**config.mk**
```make
export PLATFORM = ihp-sg13g2
export DESIGN_NAME = io_fabric_flat
export DESIGN_NICKNAME = d
export VERILOG_FILES = /design/src/rtl/io_fabric_if.sv /design/src/rtl/io_fabric.sv /design/src/flat_wrapper.sv
export SDC_FILE = /design/constraint.sdc
export NUM_CORES = 1
export LEC_CHECK = 0
export ABC_CLOCK_PERIOD_IN_PS = 1510
export BUFFER_PORTS_ARGS = -buffer_cell sg13g2_buf_2
export CAP_MARGIN = 25
export CORE_MARGIN = 35
export CORE_UTILIZATION = 46
export DETAILED_ROUTE_END_ITERATION = 8
export GPL_ROUTABILITY_DRIVEN = 0
export HOLD_SLACK_MARGIN = 0.03
export PLACE_DENSITY = 0.85
export SYNTH_ARGS = -nofsm -noshare
export SYNTH_HDL_FRONTEND = slang
export SYNTH_SLANG_ARGS = --single-unit
```
**constraint.sdc**
```tcl
create_clock -name clk -period 1.51 [get_ports clk]
set_clock_uncertainty 0.05 [all_clocks]
set_input_delay 0.151 -clock clk [delete_from_list [all_inputs] [get_ports clk]]
set_output_delay 0.151 -clock clk [all_outputs]
set_load 0.02 [all_outputs]
```
**src/rtl/io_fabric_if.sv**
```systemverilog
// CPU-side system bus bundle between the mapper output and the io_fabric decoder.
interface io_fabric_if #(
  parameter int unsigned ADDR_W    = 25,
  parameter int unsigned DATA_W    = 8,
  parameter int unsigned NUM_SLOTS = 10
);
  logic [ADDR_W-1:0]                i_addr;
  logic                             i_rwb;
  logic [DATA_W-1:0]                i_data;
  logic [DATA_W-1:0]                o_data;
  logic                             o_rdy;
  logic [NUM_SLOTS:0]               o_cs;
  logic [(NUM_SLOTS+1)*DATA_W-1:0]  i_slot_data;
  logic [NUM_SLOTS:0]               i_slot_wait;
  logic                             o_irq;

  modport slave (
    input  i_addr, i_rwb, i_data, i_slot_data, i_slot_wait,
    output o_data, o_rdy, o_cs, o_irq
  );

  modport master (
    output i_addr, i_rwb, i_data, i_slot_data, i_slot_wait,
    input  o_data, o_rdy, o_cs, o_irq
  );
endinterface

```
**src/rtl/io_fabric.sv**
```systemverilog
// Address decoder, read mux and wait-state/timeout generator for the 6502 bus.
// Programmable windows, a default slot, and a 3-byte error status block.
module io_fabric #(
  parameter int unsigned                     ADDR_W     = 25,
  parameter int unsigned                     DATA_W     = 8,
  parameter int unsigned                     NUM_SLOTS  = 10,
  parameter logic [NUM_SLOTS*ADDR_W-1:0]     SLOT_BASE  = '1,
  parameter logic [NUM_SLOTS*ADDR_W-1:0]     SLOT_LIMIT = '0,
  parameter logic [(NUM_SLOTS+1)*4-1:0]      SLOT_WS    = '0,
  parameter int unsigned                     TIMEOUT    = 255,
  parameter logic [ADDR_W-1:0]               CSR_BASE   = ADDR_W'('h0efd0)
) (
  input logic        clk,
  input logic        reset,
  io_fabric_if.slave bus
);

  localparam int unsigned SW = $clog2(NUM_SLOTS + 1);

  typedef enum logic [1:0] {StIdle, StStall, StAbort} state_e;

  state_e          state_q;
  logic [SW-1:0]   slot_q;
  logic [3:0]      ws_q;
  logic [15:0]     to_q;
  logic            err_q;
  logic [3:0]      err_slot_q;
  logic [15:0]     err_addr_q;

  logic              csr_hit;
  logic [ADDR_W-1:0] csr_diff;
  logic [1:0]        csr_off;
  logic [SW-1:0]     dec_slot;
  logic [3:0]        dec_ws;
  logic              dec_wait;
  logic              idle_done;
  logic              stall_done;
  logic [SW-1:0]     rd_slot;
  logic [DATA_W-1:0] slot_rdata;
  logic [DATA_W-1:0] csr_rdata;

  // Lowest-index window wins, so scan from the top and let lower hits overwrite.
  always_comb begin
    csr_hit  = (bus.i_addr >= CSR_BASE) && (bus.i_addr <= CSR_BASE + ADDR_W'(2));
    csr_diff = bus.i_addr - CSR_BASE;
    csr_off  = csr_diff[1:0];
    dec_slot = SW'(NUM_SLOTS);
    for (int k = int'(NUM_SLOTS) - 1; k >= 0; k--) begin
      if (bus.i_addr >= SLOT_BASE[k*ADDR_W +: ADDR_W] &&
          bus.i_addr <= SLOT_LIMIT[k*ADDR_W +: ADDR_W]) begin
        dec_slot = SW'(k);
      end
    end
    dec_ws     = SLOT_WS[dec_slot*4 +: 4];
    dec_wait   = bus.i_slot_wait[dec_slot];
    idle_done  = csr_hit || (dec_ws == 4'd0 && !dec_wait);
    stall_done = (ws_q <= 4'd1) && !bus.i_slot_wait[slot_q];
    rd_slot    = (state_q == StStall) ? slot_q : dec_slot;
    slot_rdata = bus.i_slot_data[rd_slot*DATA_W +: DATA_W];
    unique case (csr_off)
      2'd0:    csr_rdata = DATA_W'({err_q, 3'b000, err_slot_q});
      2'd1:    csr_rdata = DATA_W'(err_addr_q[7:0]);
      2'd2:    csr_rdata = DATA_W'(err_addr_q[15:8]);
      default: csr_rdata = '0;
    endcase
  end

  always_comb begin
    bus.o_cs   = '0;
    bus.o_data = '0;
    bus.o_rdy  = 1'b0;
    case (state_q)
      StIdle: begin
        if (csr_hit) begin
          bus.o_data = csr_rdata;
        end else begin
          bus.o_cs[dec_slot] = 1'b1;
          bus.o_data         = slot_rdata;
        end
        bus.o_rdy = idle_done;
      end
      StStall: begin
        bus.o_cs[slot_q] = 1'b1;
        bus.o_data       = slot_rdata;
        bus.o_rdy        = stall_done;
      end
      StAbort: begin
        bus.o_data = '1;
        bus.o_rdy  = 1'b1;
      end
      default: ;
    endcase
    if (reset) bus.o_rdy = 1'b1;
  end

  assign bus.o_irq = err_q;

  always_ff @(posedge clk) begin
    if (reset) begin
      state_q    <= StIdle;
      slot_q     <= SW'(NUM_SLOTS);
      ws_q       <= 4'd0;
      to_q       <= 16'd0;
      err_q      <= 1'b0;
      err_slot_q <= 4'd0;
      err_addr_q <= 16'd0;
    end else begin
      case (state_q)
        StIdle: begin
          if (csr_hit) begin
            if (!bus.i_rwb && csr_off == 2'd0) begin
              err_q      <= 1'b0;
              err_slot_q <= 4'd0;
            end
          end else if (!idle_done) begin
            slot_q  <= dec_slot;
            ws_q    <= dec_ws;
            to_q    <= 16'd1;
            state_q <= StStall;
          end
        end
        StStall: begin
          ws_q <= (ws_q == 4'd0) ? 4'd0 : ws_q - 4'd1;
          if (stall_done) begin
            state_q <= StIdle;
          end else if (to_q >= 16'(TIMEOUT)) begin
            state_q <= StAbort;
          end else begin
            to_q <= to_q + 16'd1;
          end
        end
        StAbort: begin
          err_q      <= 1'b1;
          err_slot_q <= 4'(slot_q);
          err_addr_q <= bus.i_addr[15:0];
          state_q    <= StIdle;
        end
        default: state_q <= StIdle;
      endcase
    end
  end

endmodule

```
**src/flat_wrapper.sv**
```systemverilog
// flat-port wrapper written by rule: the top's interface ports become plain ports
module io_fabric_flat 
#(
  parameter int unsigned                     ADDR_W     = 25,
  parameter int unsigned                     DATA_W     = 8,
  parameter int unsigned                     NUM_SLOTS  = 10,
  parameter logic [NUM_SLOTS*ADDR_W-1:0]     SLOT_BASE  = '1,
  parameter logic [NUM_SLOTS*ADDR_W-1:0]     SLOT_LIMIT = '0,
  parameter logic [(NUM_SLOTS+1)*4-1:0]      SLOT_WS    = '0,
  parameter int unsigned                     TIMEOUT    = 255,
  parameter logic [ADDR_W-1:0]               CSR_BASE   = ADDR_W'('h0efd0)
)
  (clk, reset, bus_i_addr, bus_i_rwb, bus_i_data, bus_i_slot_data, bus_i_slot_wait, bus_o_data, bus_o_rdy, bus_o_cs, bus_o_irq);
  io_fabric_if #(.ADDR_W(ADDR_W), .DATA_W(DATA_W), .NUM_SLOTS(NUM_SLOTS)) bus_i ();
  input logic clk;
  input logic reset;
  input wire logic [$bits(bus_i.i_addr)-1:0] bus_i_addr;
  input wire logic [$bits(bus_i.i_rwb)-1:0] bus_i_rwb;
  input wire logic [$bits(bus_i.i_data)-1:0] bus_i_data;
  input wire logic [$bits(bus_i.i_slot_data)-1:0] bus_i_slot_data;
  input wire logic [$bits(bus_i.i_slot_wait)-1:0] bus_i_slot_wait;
  output wire logic [$bits(bus_i.o_data)-1:0] bus_o_data;
  output wire logic [$bits(bus_i.o_rdy)-1:0] bus_o_rdy;
  output wire logic [$bits(bus_i.o_cs)-1:0] bus_o_cs;
  output wire logic [$bits(bus_i.o_irq)-1:0] bus_o_irq;
  assign bus_i.i_addr = bus_i_addr;
  assign bus_i.i_rwb = bus_i_rwb;
  assign bus_i.i_data = bus_i_data;
  assign bus_i.i_slot_data = bus_i_slot_data;
  assign bus_i.i_slot_wait = bus_i_slot_wait;
  assign bus_o_data = bus_i.o_data;
  assign bus_o_rdy = bus_i.o_rdy;
  assign bus_o_cs = bus_i.o_cs;
  assign bus_o_irq = bus_i.o_irq;
  io_fabric #(.ADDR_W(ADDR_W), .DATA_W(DATA_W), .NUM_SLOTS(NUM_SLOTS), .SLOT_BASE(SLOT_BASE), .SLOT_LIMIT(SLOT_LIMIT), .SLOT_WS(SLOT_WS), .TIMEOUT(TIMEOUT), .CSR_BASE(CSR_BASE)) u_core (.clk(clk), .reset(reset), .bus(bus_i));
endmodule
```
### Word-level counts from Yosys, hierarchy flattened

Cells that the tools add are included.
W data, S select, Z words.

* register bits after elaboration: 47
* input port bits: 135
* output and inout port bits: 21
* word-level logic and storage cells: 94

* add/sub/neg operators: 3
* order comparisons: 10
* eq/ne operators: 11
* shift operators: 2
* mux-type cells: 37
* bitwise operators: 2
* reductions and logical operators: 22

Operators by type and width (count)
* $shiftx A88 B8 Y8: 1
* $mux W16: 4
* $pmux W8 S3: 2
* $shiftx A44 B7 Y4 const A: 1
* $pmux W16 S2: 1
* $mux W4: 7
* $ge A25 B16 Y1 const B: 1
* $ge A25 B25 Y1 const B: 1
* $le A25 B1 Y1 const B: 1
* $le A25 B16 Y1 const B: 1
* $pmux W11 S2: 1
* $add A16 B1 Y16 const B: 1
* $ge A16 B8 Y1 const B: 1
* $pmux W4 S2: 2
* $reduce_and A3 Y1: 4
* $mux W11: 1
* $lt A4 B5 Y1 const B: 2
* $bmux W1 S4: 2
* $demux W1 S4: 2
* $ge A4 B1 Y1 const B: 2
* $logic_not A4 Y1: 2
* $mux W2: 4
* $mux W8: 1
* $ne A2 B2 Y1 const B: 4
* other kinds (18): 38

### Depth between registers and ports, before layout

Gate-level depths: netlist (run 1).

* depth after elaboration: 11
* mapped depth: 7
* mapped depth without buffers: 5

### Worst setup path before layout (run 1)

Ideal clock, no wire load.

* path kind: input port to output port
* start: input bus_i_addr[2]
* end: output bus_o_data[0]
* data arrival time: 1.120 ns
* required time: 1.309 ns
* slack: 0.189 ns
* stages: 5
* buffers on the path: 0
* cells stage by stage: nor4_2 > nand4_1 > or4_1 > nor3_2 > mux2_1

* word-level cells in the longest chain between the ends: 7
* elaborated cells between the ends (all ways): 11
* classes of those cells: order compare: 4; shift: 1; mux: 4; reduce/logical: 2

RTL lines
* start: declaration: line flat_wrapper.sv:17 `input wire logic [$bits(bus_i.i_addr)-1:0] bus_i_addr;`
* $ge A25 B25 Y1 or $le A25 B1 Y1 (tied branches): line io_fabric.sv:49, io_fabric.sv:50
* $logic_and A1 B1 Y1: line io_fabric.sv:49 `if (bus.i_addr >= SLOT_BASE[k*ADDR_W +: ADDR_W] &&`
* $mux W4: line io_fabric.sv:49
* $mux W4: line io_fabric.sv:58 `rd_slot = (state_q == StStall) ? slot_q : dec_slot;`
* $shiftx A88 B8 Y8: line io_fabric.sv:59 `slot_rdata = bus.i_slot_data[rd_slot*DATA_W +: DATA_W];`
* $mux W8: line io_fabric.sv:74 `if (csr_hit) begin`
* $pmux W8 S3 *: line io_fabric.sv:72 `case (state_q)`
* end: declaration: line flat_wrapper.sv:22 `output wire logic [$bits(bus_i.o_data)-1:0] bus_o_data;`

Mark *: on every way between the ends. The rest lies on a longest branch, timed or not.

### Final worst setup path (run 1)

* start: input bus_i_addr[2]
* end: output bus_o_data[7]

Same word-level chain as after synthesis.

==> results by group, run 1 <==
Synthesis
  – Synth area leader: dfrbpq_1
  – Synth Register Bits: 40
  – Yosys warning count: 1
  – Syn Inst Count: 296
  – Syn avg cell area: 14.5 um2
  – Yosys top cell area share: 0.455
  – Ys flop type: dfrbpq_1
  – Synth unique cells: 32
  – Most frequent cell after synthesis: nand2_1
  – Synth top cells by count: 47 x nand2_1, 40 x dfrbpq_1, 27 x a21oi_1
  – Sequential-to-total area share from yosys stat: 0.455
  – Top post-synthesis cells by area: dfrbpq_1 46%, nand2_1 7.9%, a21oi_1 5.7%
  – Mapped Area: 4300 um2

Power
  – Cell Pwr Density: 404 nW/um2
  – P_leak: 235 nW
  – Peak VDD IR: 3.42 mV

CTS
  – Clk Latency, worst-skew pair: 0.23 ns
  – CTS Buf Count: 9
  – Clock Tree Buf Depth: 2
  – Worst-path clk slew: 0.04 ns
  – TritonCTS clock tree: built
  – Post-CTS Hold Fix Bufs: 0
  – # clock sinks: 40
  – Clk root buf: buf_4
  – H-Tree Depth: 3

STA
  – Min cycle time layout: 1.50 ns
  – Setup violators final: 0
  – Fmax: 667 MHz
  – Setup TNS: 0 ns
  – Hold Vio Cnt, Final: 0
  – Unrepaired setup endpoints after global routing: true
  – Fin Hold WS: 0.0412 ns
  – Max-fanout violation count: 0
  – Final slew viol count: 0
  – Period utilisation layout: 0.994
  – Worst-Margin Slew: 0.253 ns
  – Slew HR: 0.899

Placed design
  – Dpl cell area: 5120 um2
  – I/O Buffers: 47
  – Placed wire-length estimate: 8340 um

Worst setup path
  – Critical path launch point type: input port
  – CP Buf/Inv Count: 4
  – Most used cell, CP: buf_8
  – CP endpoint kind: output pin
  – CP required: 1.31 ns
  – Critical-path top delay cell: or4_1
  – Max incr delay on CP: 0.20 ns
  – CP Max Fanout: 6
  – Largest delay share family, worst path: simple AND/OR/NAND/NOR gates
  – CP cell instances: buf_16, nor4_2, nand4_1, buf_2, or4_1, nor3_2, buf_8, mux2_1, buf_8
  – Critical Path AT: 1.30 ns
  – CP Class: input port to output pin

Status
  – Status: finished clean

GRT
  – GRT overflow: 0
  – First-pass GRT wire length: 15500 um
  – Largest net degree at the start of global routing: 9
  – Initial antenna violation count: 0
  – Vias in the first global route: 2388
  – Gr usage total: 0.0484

Detailed routing
  – DR vias/cell: 5.95
  – Drt first pass iters: 4
  – Number of routed nets with antenna violations: 0
  – Via count: 2417
  – Initial DRC count: 142
  – Routed len/inst: 25.1 um
  – Routed WL: 10200 um
  – DRC viols: 0

Layout
  – Final core occ: 0.616
  – Syn-to-layout area delta: 25.3%
  – Inserted Diodes: 0
  – Nets: 543
  – Fillers: 469
  – Design Area, Final: 5390 um2
  – Share of cells above drive strength 1: 0.177

Hold path
  – Worst hold-check path type: input port to register

Floorplan
  – Initial Utilization: 0.492
  – Die span in x: 167 um
  – Die ar.: 27800 um2
  – I/O Pins: 156
  – Core Area: 8750 um2
  – Chip Height: 167 um
  – Tap cell count: 0
  – # rows: 24

Job
  – # Max-Cap Violations: 0
## cells in the final DEF (no fill, tap or decap)
cell and instances:
mux2_1 6, nand3_1 11, nand4_1 7, nand3b_1 1
a21o_1 3, dfrbpq_1 40, buf_16 1, nor2_1 11
buf_1 25, buf_8 5, a21oi_1 26, nor4_2 3
and2_1 2, tielo 10, inv_1 23, nand2b_1 3
xnor2_1 1, a22oi_1 9, buf_2 47, nand2_2 1
or2_1 2, o21ai_1 17, or4_1 7, nor4_1 7
nor3_2 1, nor2b_2 1, a21oi_2 1, nor2_2 1
or3_1 2, nor3_1 17, buf_4 11, nor2b_1 9
tiehi 40, a221oi_1 6, nand2_1 46, and4_1 3
## state kept, by name, indices dropped and copies added (netlist names)
signal,count
u_core.err_slot_q,1
u_core.err_addr_q,16
u_core.to_q,16
u_core.bus.o_irq,1
u_core.ws_q,4
u_core.state_q,2
## area by class of cell
type	count	area [um2]	share of cell area
Sequential cell	40	1960	0.363
Inverter	23	125	0.0232
Tie cell	50	363	0.0673
Timing Repair Buffer	80	800	0.148
Clock buffer	9	131	0.0242
Multi-Input combinational cell	204	2020	0.374
## repair_timing
| item | 4_1_cts | 5_1_grt |
|---|---|---|
| pin swaps | 3 | 1 |
| resized for setup | 1 | 11 |
| setup buffers | 1 | 0 |
| setup endpoints to repair | 9 | 9 |
## final timing paths
kind | startpoint | endpoint | slack, ns | cells past startpoint
setup / recovery | bus_i_addr[2] | bus_o_data[7] | 0.01 | 9
hold / removal | reset | u_core.to_q[2] | 0.04 | 2
setup reg to reg | u_core.state_q[0] | u_core.err_slot_q[1] | 0.21 | 6
hold reg to reg | u_core.to_q[11] | u_core.to_q[11] | 0.23 | 2
## kinds of logic after synthesis
family,Yosys count,synth area share
flip-flops,40,0.455
AO/OA/AOI/OAI,62,0.145
buffers and inverters,50,0.0810
AND/OR/NAND/NOR,135,0.287
multiplexers,6,0.0253
XOR/XNOR,1,0.00337
other,2,0.00337
## stage by stage
stage               std cells  power (W)  setup WS [ns]
finish                    406    0.00218        0.00966
global placement          396    0.00171        -0.0834
floorplan                 344    0.00163          0.189
CTS                       406    0.00216        0.00556
detailed placement        396    0.00172         -0.107
global route              406    0.00224        -0.0436
## metal layers
metal,global-route usage,up-vias,routed length [um],share of wire
Metal1,-,1232,-,-
Metal2,0.126,1118,5430,0.53
Metal3,0.0716,67,4350,0.43
Metal4,0.00202,0,402,0.039
Metal5,0,-,0,0
## where the power goes
group	internal [W]	switching, W
sequential	0.00145	0.0000125
combinational	0.000105	0.000155
clock	0.000218	0.000233
Note: power is estimated with default switching activity, not from simulation.
==> inputs of run 2 (changes only) <==
--- a/config.mk
+++ b/config.mk
@@ -14,6 +14,7 @@
 export GPL_ROUTABILITY_DRIVEN = 0
 export HOLD_SLACK_MARGIN = 0.03
 export PLACE_DENSITY = 0.85
+export SETUP_SLACK_MARGIN = 0.2
 export SYNTH_ARGS = -nofsm -noshare
 export SYNTH_HDL_FRONTEND = slang
 export SYNTH_SLANG_ARGS = --single-unit
==> run 2 against run 1 <==
Compared with the run above: sequential power about the same; critical path type unchanged; largest cell class unchanged; highest routed layer unchanged; fmax is 0.42% lower; worst hold slack better by 0.011 ns; die area stayed put; global-route usage barely moved.
==> results by group, run 2 (same netlist as run 1, synthesis figures left out) <==
Floorplan
  – Tap cell count: 0
  – Chip Height: 167 um
  – Die ar.: 27800 um2
  – # rows: 24
  – Core Area: 8750 um2
  – I/O Pins: 156
  – Die span in x: 167 um
  – Initial Utilization: 0.492

CTS
  – # clock sinks: 40
  – Clk root buf: buf_4
  – Clk Latency, worst-skew pair: 0.22 ns
  – Worst-path clk slew: 0.04 ns
  – TritonCTS clock tree: built
  – H-Tree Depth: 3
  – Clock Tree Buf Depth: 2
  – CTS Buf Count: 9

Worst setup path
  – CP Class: input port to output pin
  – Critical-path top delay cell: or4_1
  – Most used cell, CP: buf_8
  – CP required: 1.31 ns
  – Flop2flop setup slack: 0.27 ns
  – Critical Path AT: 1.31 ns
  – Worst Reg-to-Reg Cells: 6
  – CP endpoint kind: output pin
  – Critical path launch point type: input port
  – Worst r2r src: u_core.state_q[0]
  – CP cell instances: buf_16, nor4_2, nand4_1, buf_2, or4_1, nor3_2, buf_8, mux2_2, buf_8
  – CP Max Fanout: 6
  – Worst R2R End: u_core.to_q[2]
  – Max incr delay on CP: 0.19 ns

GRT
  – Vias in the first global route: 2353
  – GRT Max-Usage Layer: Metal2
  – Initial antenna violation count: 0
  – Metal4 Track Usage GR: 0.00358
  – Largest net degree at the start of global routing: 9
  – First-pass GRT wire length: 15400 um
  – Gr usage total: 0.0482
  – GRT overflow: 0
  – GRT Metal3 Usage: 0.0739
  – Metal2 Use GR: 0.120

Layout
  – Biggest regs: u_core.err_addr_q (16), u_core.to_q (16), u_core.ws_q (4)
  – Final Non-Filler Cells: 412
  – Share of cells above drive strength 1: 0.192
  – Syn-to-layout area delta: 27.6%
  – Nets: 549
  – Inserted Diodes: 0
  – Most common cell after layout, fill and taps aside: nand2_1
  – Final core occ: 0.627
  – Most frequent cells in the layout: 47 x nand2_1, 45 x buf_2, 40 x dfrbpq_1, 40 x tiehi, 30 x buf_1

Status
  – Status: finished clean

Detailed routing
  – Post-route Metal2 wirelength: 5310 um
  – Metal4 routed WL: 568 um
  – Routed len/inst: 24.7 um
  – Via count: 2369
  – Initial DRC count: 168
  – Drt first pass iters: 4
  – Number of routed nets with antenna violations: 0
  – Metal3 Wirelength: 4320 um
  – Routed WL: 10200 um
  – DRC viols: 0
  – DR vias/cell: 5.75

Power
  – Peak VDD IR: 8.75 mV
  – Cell Pwr Density: 397 nW/um2
  – P_leak: 231 nW

STA
  – Worst-Margin Slew: 0.279 ns
  – Fmax: 664 MHz
  – Setup violators final: 0
  – Min cycle time layout: 1.51 ns
  – Period utilisation layout: 0.998
  – Max-fanout violation count: 0
  – Setup ws final: 0.00336 ns
  – Unrepaired setup endpoints after global routing: true
  – Hold Vio Cnt, Final: 0
  – Slew HR: 0.889
  – Final slew viol count: 0

Hold path
  – Worst hold-check path type: input port to register
  – Hold EP: u_core.err_addr_q[13]
  – Worst hold start: reset
  – WHS Path Cells: 2

Placed design
  – Pre-CTS WS: -0.0595 ns
  – Placed wire-length estimate: 8100 um
  – I/O Buffers: 47
  – Placed cells: 394

Job
  – # Max-Cap Violations: 0
-- run 2: critical path, delay by kind of cell --
| family | cells | cell delay, ns |
|---|---|---|
| buffers and inverters | 4 | 0.37 |
| multiplexers | 1 | 0.18 |
| AND/OR/NAND/NOR | 4 | 0.61 |
-- run 2: layout make-up --
cell class,instances,area (um2)
sequential,40,1960
tie,50,363
fill,465,3260
multi-input combinational,204,2030
inverter,23,125
timing repair buffer,86,882
clock buffer,9,131
-- run 2: routing by layer --
layer | up-vias | part of all wire
Metal4 | 0 | 0.056
Metal5 | - | 0
Metal1 | 1243 | -
Metal3 | 70 | 0.42
Metal2 | 1056 | 0.52
-- run 2: what timing repair did --
action,in CTS,in global routing
setup buffers,2,6
setup endpoints to repair,13,27
gates resized for setup,7,14
pin swaps,5,6
hold buffers,0,1
hold endpoints to repair,0,1
-- run 2: worst max path at each step --
stage | startpoint | end | slack (ns) | cells after the start
2_1_floorplan | bus_i_addr[2] | bus_o_data[0] | 0.23 | 5
3_3_place_gp | bus_i_addr[2] | bus_o_rdy | -0.03 | 8
3_5_place_dp | bus_i_addr[2] | u_core.to_q[13] | -0.06 | 8
4_1_cts | bus_i_addr[19] | bus_o_data[1] | -0.004 | 9
5_1_grt | bus_i_addr[21] | bus_o_data[1] | -0.09 | 9
6_report | bus_i_addr[21] | bus_o_data[0] | 0.003 | 9
-- run 2: report_power, final --
part | switching (W) | total (W) | internal (W)
Sequential | 0.0000120 | 0.00147 | 0.00145
Combinational | 0.000155 | 0.000271 | 0.000115
Clock | 0.000224 | 0.000443 | 0.000218
Total | 0.000392 | 0.00218 | 0.00179
-- run 2: per-stage QoR --
step                TNS (ns)  hold slack, ns  cell area (um2)  power, W
floorplan                  0           0.204             4660   0.00163
global route          -0.604          0.0352             5490   0.00226
global placement      -0.115           0.214             5110   0.00171
CTS                 -0.00683          0.0430             5330   0.00218
finish                     0          0.0526             5490   0.00218
detailed placement    -0.601           0.215             5110   0.00172
==> inputs of run 3 (changes only) <==
--- a/config.mk
+++ b/config.mk
@@ -7,13 +7,14 @@
 export LEC_CHECK = 0
 export ABC_CLOCK_PERIOD_IN_PS = 1510
 export BUFFER_PORTS_ARGS = -buffer_cell sg13g2_buf_2
-export CAP_MARGIN = 25
+export CAP_MARGIN = 15
 export CORE_MARGIN = 35
-export CORE_UTILIZATION = 46
+export CORE_UTILIZATION = 47
+export CTS_BUF_LIST = sg13g2_buf_4
 export DETAILED_ROUTE_END_ITERATION = 8
 export GPL_ROUTABILITY_DRIVEN = 0
 export HOLD_SLACK_MARGIN = 0.03
-export PLACE_DENSITY = 0.85
+export PLACE_DENSITY = 0.87
 export SETUP_SLACK_MARGIN = 0.2
 export SYNTH_ARGS = -nofsm -noshare
 export SYNTH_HDL_FRONTEND = slang
==> run 3 against run 2 <==
Compared with the run above: final area fell by 0.69%; cell count fell by 0.97%; sequential share of layout area grew 0.25 points; utilization grew 0.19 points; register-to-register slack lost 0.02 ns; fmax grew 5.3%; largest cell class unchanged; non-clock buffer count decreased by 4; first-iteration DRC count down 8.9%; critical path depth is 1 lower; sequential cell count is the same; setup slack improved by 0.076 ns.
==> results by group, run 3 (same netlist as run 1, synthesis figures left out) <==
Status
  – Status: finished clean

Power
  – Int Pwr: 0.00178 W
  – Combinational share of power: 0.124
  – Switch share: 0.182
  – NetSw: 0.000398 W
  – Reg power frac: 0.672
  – Cell Pwr Density: 400 nW/um2
  – Peak VDD IR: 3.51 mV
  – P_leak: 230 nW
  – Part of the power in the clock network: 0.205
  – Pwr Total: 0.00218 W

Hold path
  – Worst hold start: bus_i_addr[14]
  – Worst hold-check path type: input port to register
  – WHS Path Cells: 3
  – Hold EP: u_core.err_addr_q[14]

Floorplan
  – Core Area: 8670 um2
  – Initial Utilization: 0.497
  – # rows: 24
  – Die span in x: 166 um
  – Die ar.: 27500 um2
  – I/O Pins: 156
  – Tap cell count: 0
  – Chip Height: 166 um

CTS
  – Clk root buf: buf_4
  – CTS Buf Count: 9
  – Clock Tree Buf Depth: 2
  – Clk Latency, worst-skew pair: 0.22 ns
  – # clock sinks: 40
  – H-Tree Depth: 3
  – Worst-path clk slew: 0.04 ns
  – TritonCTS clock tree: built

Worst setup path
  – Worst r2r src: u_core.state_q[0]
  – CP Max Fanout: 7
  – Flop2flop setup slack: 0.25 ns
  – Critical Path AT: 1.23 ns
  – CP endpoint kind: output pin
  – CP Class: input port to output pin
  – Critical path launch point type: input port
  – Worst R2R End: u_core.err_addr_q[10]
  – Worst Reg-to-Reg Cells: 5
  – CP required: 1.31 ns

Layout
  – Inserted Diodes: 0
  – Share of cells above drive strength 1: 0.191
  – Biggest regs: u_core.err_addr_q (16), u_core.to_q (16), u_core.ws_q (4)
  – Nets: 545
  – Fillers: 445
  – Final core occ: 0.629
  – Most frequent cells in the layout: 47 x nand2_1, 47 x buf_2, 40 x dfrbpq_1, 40 x tiehi, 26 x a21oi_1
  – Syn-to-layout area delta: 26.7%

STA
  – Max-fanout violation count: 0
  – Min cycle time layout: 1.43 ns
  – Hold Vio Cnt, Final: 0
  – Fin Hold WS: 0.0572 ns
  – Final slew viol count: 0
  – Slew HR: 0.853
  – Unrepaired setup endpoints after global routing: true
  – Setup violators final: 0
  – Worst-Margin Slew: 0.369 ns
  – Setup ws final: 0.0789 ns
  – Fmax: 699 MHz
  – Period utilisation layout: 0.948

Detailed routing
  – Routed WL: 10500 um
  – Initial DRC count: 153
  – Number of routed nets with antenna violations: 0
  – Metal4 routed WL: 565 um
  – Post-route Metal2 wirelength: 5710 um
  – DRC viols: 0
  – Via count: 2473
  – DR vias/cell: 6.06
  – Routed len/inst: 25.6 um
  – Metal3 Wirelength: 4140 um
  – Drt first pass iters: 5

Placed design
  – Placed wire-length estimate: 8270 um
  – I/O Buffers: 47
  – Pre-CTS WS: -0.0238 ns

GRT
  – Largest net degree at the start of global routing: 9
  – GRT overflow: 0
  – First-pass GRT wire length: 15800 um
  – Initial antenna violation count: 0
  – Gr usage total: 0.0496
  – Vias in the first global route: 2371

Job
  – # Max-Cap Violations: 0
==> run 3: cell types whose count changed in the layout (fill, tap and decap cells not counted), sizes merged <==
| cell | before | now |
|---|---|---|
| buf | 94 | 90 |
==> run 3: per-stage QoR <==
stage / setup TNS, ns / instance area, um2 / instances
floorplan: 0 / 4660 / 344
global placement: 0 / 5090 / 391
detailed placement: -0.0238 / 5090 / 391
CTS: 0 / 5380 / 405
global route: 0 / 5450 / 408
finish: 0 / 5450 / 408
==> run 3: critical path: stages <==
cell and delay, ns:
buf_16 0.06, nor4_2 0.13, nand4_1 0.15, or4_1 0.24, buf_2 0.12, or4_1 0.22
nand3_1 0.05, buf_2 0.11
==> run 3: layout make-up <==
class,count,area (um2),area share
timing repair buffer,82,849,0.156
multi-input combinational,204,2020,0.371
sequential,40,1960,0.359
inverter,23,125,0.0230
clock buffer,9,131,0.0240
tie,50,363,0.0666
==> run 3: how the worst max path moves through the flow <==
stage,startpoint,endpoint,slack (ns)
after global routing,bus_i_addr[19],bus_o_data[0],0.01
after detailed placement,bus_i_addr[2],u_core.to_q[8],-0.02
after floorplan,bus_i_addr[2],bus_o_data[0],0.23
after global placement,bus_i_addr[2],bus_o_data[7],0.04
after CTS,bus_i_addr[19],bus_o_data[0],0.08
final,bus_i_addr[19],bus_o_data[4],0.08
==> run 3: power by group through the flow <==
stage                     clock network (W)  logic, W  registers (W)
after detailed placement                  0  0.000234        0.00148
after global placement                    0  0.000226        0.00148
after floorplan                           0  0.000153        0.00148
final                              0.000447  0.000270        0.00147
after global routing               0.000501  0.000293        0.00147
after CTS                          0.000458  0.000256        0.00147
==> run 3: layer usage <==
metal	part of all wire	track usage	up-vias
Metal5	0.0047	0	-
Metal4	0.054	0.00126	3
Metal3	0.40	0.0700	85
Metal2	0.55	0.134	1154
Metal1	-	-	1231
==> run 3: what timing repair did <==
item / in CTS / in global routing
endpoints found under the hold margin: 2 / 0
setup buffers: 4 / 3
pin swaps: 5 / 2
resized for setup: 11 / 7
cloned: 0 / 0
hold buffers: 1 / 0
endpoints found under the setup margin: 10 / 31
